$ cat config.mk
export PLATFORM = asap7
export DESIGN_NAME = deserializer
export DESIGN_NICKNAME = d
export VERILOG_FILES = /design/src/rtl/deserializer_pkg.sv /design/src/rtl/deserializer.sv
export SDC_FILE = /design/constraint.sdc
export NUM_CORES = 2
export LEC_CHECK = 0
export BUFFER_PORTS_ARGS = -buffer_cell BUFx2_ASAP7_75t_R
export CAP_MARGIN = 20
export CORE_MARGIN = 1.2
export CORE_UTILIZATION = 58
export CORNER = TC
export DETAILED_ROUTE_END_ITERATION = 6
export PLACE_DENSITY = 0.81
export SKIP_CTS_REPAIR_TIMING = 1
export SYNTH_ARGS = -nofsm -noshare
export SYNTH_HDL_FRONTEND = slang
export SYNTH_SLANG_ARGS = --single-unit
$ cat constraint.sdc
# times in ps, capacitances in fF
create_clock -name i_clk -period 324 [get_ports i_clk]
set_input_delay 64.8 -clock i_clk [delete_from_list [all_inputs] [get_ports i_clk]]
set_output_delay 64.8 -clock i_clk [all_outputs]
set_load 0.5 [all_outputs]
$ cat src/rtl/deserializer_pkg.sv
// deserializer_pkg: shared types for the deserializer.
//   t_states - FSM states, matching the serializer FSM naming.
package deserializer_pkg;

    typedef enum logic {
        s_COLLECT = 1'b0,
        s_HOLD    = 1'b1
    } t_states;

endpackage : deserializer_pkg

$ cat src/rtl/deserializer.sv
// deserializer: packs N_PARALLEL words of DATA_WIDTH bits, received over a
// valid/ready slave port, into one N_PARALLEL*DATA_WIDTH frame presented on a
// valid/ready master port. Word 0 lands in bits [DATA_WIDTH-1:0].
//
// Ports:
//   i_clk, i_reset      clock, synchronous active-high reset
//   i_data, i_valid     slave word and its valid
//   o_ready             slave ready (registered)
//   o_data, o_valid     assembled frame and its valid (registered)
//   i_ready             master ready
//   i_last, o_count     only with DESERIALIZER_LAST_EN: early frame close on
//                       i_last, and number of words in the presented frame
//
// Build option: `define DESERIALIZER_LAST_EN enables the i_last / o_count
// short-frame feature; without it frames close only after N_PARALLEL words.
module deserializer
    import deserializer_pkg::*;
#(
    parameter int unsigned N_PARALLEL = 30,
    parameter int unsigned DATA_WIDTH = 16
) (
    input  logic                               i_clk,
    input  logic                               i_reset,
    input  logic [DATA_WIDTH-1:0]              i_data,
    input  logic                               i_valid,
    output logic                               o_ready,
    output logic [N_PARALLEL*DATA_WIDTH-1:0]   o_data,
    output logic                               o_valid,
`ifdef DESERIALIZER_LAST_EN
    input  logic                               i_last,
    output logic [$clog2(N_PARALLEL+1)-1:0]    o_count,
`endif
    input  logic                               i_ready
);

    localparam int unsigned CNT_W   = $clog2(N_PARALLEL);
    localparam int unsigned COUNT_W = $clog2(N_PARALLEL + 1);
    localparam int unsigned FRAME_W = N_PARALLEL * DATA_WIDTH;

    t_states              state_q, state_d;
    logic [CNT_W-1:0]     cntr_q, cntr_d;
    logic [FRAME_W-1:0]   buf_q, buf_d;
    logic [FRAME_W-1:0]   data_q, data_d;
    logic                 valid_q, valid_d;
    logic                 ready_q, ready_d;
    logic [COUNT_W-1:0]   count_q, count_d;
    logic                 last_c;
    logic                 close_c;

`ifdef DESERIALIZER_LAST_EN
    assign last_c = i_last;
`else
    assign last_c = 1'b0;
`endif

    // State and datapath registers
    always_ff @(posedge i_clk) begin
        if (i_reset) begin
            state_q <= s_COLLECT;
            cntr_q  <= '0;
            buf_q   <= '0;
            data_q  <= '0;
            valid_q <= 1'b0;
            ready_q <= 1'b1;
            count_q <= '0;
        end else begin
            state_q <= state_d;
            cntr_q  <= cntr_d;
            buf_q   <= buf_d;
            data_q  <= data_d;
            valid_q <= valid_d;
            ready_q <= ready_d;
            count_q <= count_d;
        end
    end

    // Next-state and datapath update
    always_comb begin
        state_d = state_q;
        cntr_d  = cntr_q;
        buf_d   = buf_q;
        data_d  = data_q;
        valid_d = valid_q;
        ready_d = ready_q;
        count_d = count_q;
        close_c = 1'b0;

        case (state_q)
            s_COLLECT: begin
                if (i_valid && ready_q) begin
                    for (int i = 0; i < int'(N_PARALLEL); i++) begin
                        if (cntr_q == CNT_W'(i)) begin
                            buf_d[i*DATA_WIDTH +: DATA_WIDTH] = i_data;
                        end
                    end
                    close_c = (cntr_q == CNT_W'(N_PARALLEL - 1)) || last_c;
                    if (close_c) begin
                        // Frame includes the word written this cycle
                        data_d  = buf_d;
                        valid_d = 1'b1;
                        ready_d = 1'b0;
                        count_d = COUNT_W'(cntr_q) + COUNT_W'(1);
                        cntr_d  = '0;
                        state_d = s_HOLD;
                    end else begin
                        cntr_d = cntr_q + CNT_W'(1);
                    end
                end
            end
            s_HOLD: begin
                if (valid_q && i_ready) begin
                    // Clearing here is what makes short-frame slots read 0
                    valid_d = 1'b0;
                    ready_d = 1'b1;
                    buf_d   = '0;
                    state_d = s_COLLECT;
                end
            end
            default: begin
                state_d = s_COLLECT;
            end
        endcase
    end

    assign o_ready = ready_q;
    assign o_valid = valid_q;
    assign o_data  = data_q;

`ifdef DESERIALIZER_LAST_EN
    assign o_count = count_q;
`else
    logic unused_count;
    assign unused_count = ^count_q;
`endif

endmodule : deserializer

== Word level (Yosys, flattened, before mapping) ==
Cells that the tools add are included.
Word-level totals
  register bits: 968
  output and inout bits: 482
Operators by class
  $add $sub $neg: 1
  eq/ne operators: 32
  mux-type cells: 46
  bitwise logic cells: 1
  reduce and logical (&&, ||, !) cells: 7
Operators with widths (number)
  $mux 480: 2
  $pmux 480 s2: 1
  $mux 16: 30
  $eq 5x5->1 const B: 14
  $eq 5x4->1 const B: 8
  $eq 5x3->1 const B: 4
  $eq 5x2->1 const B: 2
  $mux 1: 9
  $pmux 1 s2: 3
  $reduce_and 3->1: 2
  $add 5x1->5 const B: 1
  $eq 5x1->1 const B: 1
  $logic_not 5->1: 1
  $mux 5: 1
  $ne 2x2->1 const B: 2
  $reduce_and 2->1: 2
  $logic_and 1x1->1: 2
  $ne 2x1->1 const B: 1
  $not 1->1: 1

== Longest topological paths before layout ==
  depth in word-level cells: 4
  mapped depth: 9
  mapped depth without buffers: 5

== Worst setup path before layout ==
Ideal clock, no wire load.
  path kind: register -> register
  start: register ready_q (netlist: o_ready)
  end: register data_q[471] (netlist: o_data[471])
  library setup time: 18.6 ps
  arrival time: 272.2 ps
  required time: 305.4 ps
  slack: 33.1 ps
  cell stages (with the launch flop): 8
  path buffers: 2
  period minus slack after synthesis: 290.9 ps
  cell sequence: DFFHQNx1 > INVx4 > AND3x4 > AND5x2 > BUFx6f > AND2x4 > BUFx3 > AO22x2
On the way
  longest elaborated chain between the ends: 2
RTL lines
  start: declaration: line deserializer.sv:45  | logic ready_q, ready_d;
  start signal: assignment: line deserializer.sv:72  | ready_q <= ready_d;
  $logic_and 1x1->1: line deserializer.sv:90  | if (i_valid && ready_q) begin
  $reduce_and 3->1 (no line)
  end signal: assignment: line deserializer.sv:70  | data_q <= data_d;
  end: declaration: line deserializer.sv:43  | logic [FRAME_W-1:0] data_q, data_d;
Every way passes these cells.
A chain may end at the register's enable or synchronous reset.

== Worst setup path after layout ==
  start: register ready_q (netlist: o_ready)
  end: register data_q[175] (netlist: o_data[175])
Same word-level chain as after synthesis.

==> impl_metrics.ini <==
[sta]
rsz0062_at_grt = false
timing.slew.headroom_pct = 50.00
hold_viol = 0
layout_setup_ws_ps = 7.315
fin_setup_tns_ps = 0
max_freq_mhz = 3158
final_max_slew_viol_count = 0
finalSetupViolCount = 0
finalCritPeriodShare_pct = 97.74
hold_ws_ps = 9.111
max_slew.worst_pin.slew_ps = 160.0
fin_crit_ps = 316.7
fin_skew_ps = 10.99

[layout]
diodes = 0
area.growth.synth_to_final_pct = 9.541
drive_above_1_share_pct = 34.30
final_common_cell = DFFHQNx1
postLayoutCellArea_sq_um = 567.5
nNetsFinal = 3751
final_cell_mix = DFFHQNx1 (951), BUFx2 (547), INVx1 (487)

[critical_path]
start_kind = flop
critPathKind = reg2reg
ff2ff_setup_slack_ps = 7
r2r-end = o_data[175]
cp_max_fo = 50
cp_slowest_cell = DFFHQNx1
crit_path_cell_trace = INVx4 -> AND4x2 -> AND3x1 -> BUFx6f -> BUFx10 -> NAND2x1 -> OA211x2
cp.arrival_ps = 406
endpoint_kind = flop
required_ps = 413
slowest_delay_ps = 64
r2r_start = o_ready
r2r_cells = 7

[place]
gp_congestion = 0.5648
portBuffers = 501
post_dp_cell_area_sq_um = 543.6
pre_cts_ws_ps = 7.686
dpl.hpwl_microns = 7883

[global_route]
grt_pass1_vias = 28723
grt_pass1_wl_microns = 17270
grt_max_degree = 82
grt.total_usage_pct = 13.09
grt_overflow = 0

[pwr]
p_leak_nw = 569.6
p_per_area_nw_per_um2 = 10950
vdd_ir_drop_max_mv = 7.271
power.total_mw = 6.215

[synthesis]
ys_ff_latch = 952
yosys_warnings = 1
synthesis.instances = 3349
syn_area_sq_um = 518.0
ys_types = 33
async_reset_ff_share_pct = 0
synth-seq-area-share_pct = 53.59
synth_flop_cell = DFFHQNx1
synth_nets = 3369
syn_avg_cell_area_sq_um = 0.1547

[floorplanning]
num_rows = 110
core_sq_um = 885.3
start_util_pct = 58.52
chipHeight_microns = 32.29
die_area_sq_um = 1042
io_pins = 502
chipWidth_microns = 32.29

[min_path]
whs_path_depth = 3
min_from = i_reset
min_path_type = in2reg
whs_endpoint = cntr_q[4]

[flow_run]
maxCapViolCount = 0

[status]
outcome = complete, no violations

[detailed_routing]
wl_per_cell_microns = 2.939
first_iter_violations = 974
detail_route.wirelength_microns = 11880
ant_nets = 0
vias_per_cell = 8.309
drc = 0
vias = 33593
dr.pass1.iters = 6

[cts]
h-tree-depth = 2
cts_buffers = 48
cts-root-buf = BUFx8
path_clk_slew_ps = 19
cts_tree = built
clock-sinks = 952
clk_latency_ps = 100
cts_max_path_buffers = 3
==> per-layer routing <==
metal,GRT usage (%),wire length (microns)
M3,25.37,5563
M4,4.145,1692
M2,32.45,4289
M5,2.192,338
M6,0,0
M7,0,0
==> report_power, final <==
| part | internal, mW | switching (mW) | total, mW | leakage [nW] |
|---|---|---|---|---|
| Combinational | 0.0601 | 0.200 | 0.261 | 330 |
| Clock | 1.27 | 1.18 | 2.46 | 31.4 |
| Sequential | 3.49 | 0.00808 | 3.50 | 208 |
| Total | 4.82 | 1.39 | 6.22 | 570 |
==> registers in the layout, indices dropped and copies added, names as in the netlist <==
register,count
o_data,480
buf_q,464
cntr_q,5
o_ready,1
o_valid,1
state_q,1
==> metrics by stage <==
stage,instances,util (%)
finish,4043,64.10
global placement,3919,61.41
floorplan,3349,-
CTS,4005,63.75
detailed placement,3919,61.41
global route,4043,64.10
==> Yosys cell counts, types with 2 or more instances <==
| master | n | area, sq um |
|---|---|---|
| BUFx3 | 36 | 3.149 |
| OAI21x1 | 81 | 9.448 |
| AO22x1 | 6 | 0.7873 |
| INVx2 | 2 | 0.1166 |
| BUFx2 | 201 | 14.65 |
| XNOR2x2 | 2 | 0.3208 |
| DFFHQNx1 | 952 | 277.6 |
| AO21x1 | 4 | 0.3499 |
| AND2x2 | 19 | 1.662 |
| AO22x2 | 10 | 1.458 |
| OA21x2 | 29 | 2.960 |
| NAND2x1 | 418 | 36.57 |
| OAI22x1 | 464 | 67.65 |
| AOI21x1 | 3 | 0.3499 |
| INVx1 | 487 | 21.30 |
| AND4x1 | 4 | 0.4082 |
| BUFx6f | 71 | 10.35 |
| BUFx12f | 32 | 8.398 |
| OR3x1 | 13 | 1.137 |
| OA211x2 | 464 | 54.12 |
| OR4x1 | 15 | 1.531 |
| AND3x1 | 15 | 1.312 |
| NOR2x1 | 11 | 0.9623 |
==> worst max-delay path by stage <==
stage,startpoint,to,slack [ps],cells past startpoint
6_report,o_ready,o_data[175],7,7
2_1_floorplan,o_ready,o_data[471],33,7
5_1_grt,state_q,buf_q[269],0.1,6
3_5_place_dp,i_valid,o_data[461],8,7
4_1_cts,cntr_q[0],buf_q[121],8,6
3_3_place_gp,i_valid,o_data[461],11,7
==> area by class of cell <==
cell class | instances | area [sq um]
inverters | 490 | 21.59
multi-input cells | 1566 | 182.3
flip-flops and latches | 952 | 277.6
fillers | 4067 | 317.8
clock buffers | 76 | 19.51
clock inverters | 10 | 1.210
well taps | 276 | 8.048
repair buffers | 673 | 57.23
==> worst max-delay path, delay by kind of cell (launching register included) <==
kind | cells | cell delay (ps)
simple gates | 3 | 89
compound gates | 1 | 39
flops | 1 | 64
buf+inv | 3 | 78
==> cells by family after synthesis <==
family          after synthesis  share of synthesized area [%]
compound gates             1062                          26.49
simple gates                502                          8.629
buf+inv                     831                          11.23
xor+xnor                      2                        0.06192
flops                       952                          53.59
(Power assumes the default switching activity.)
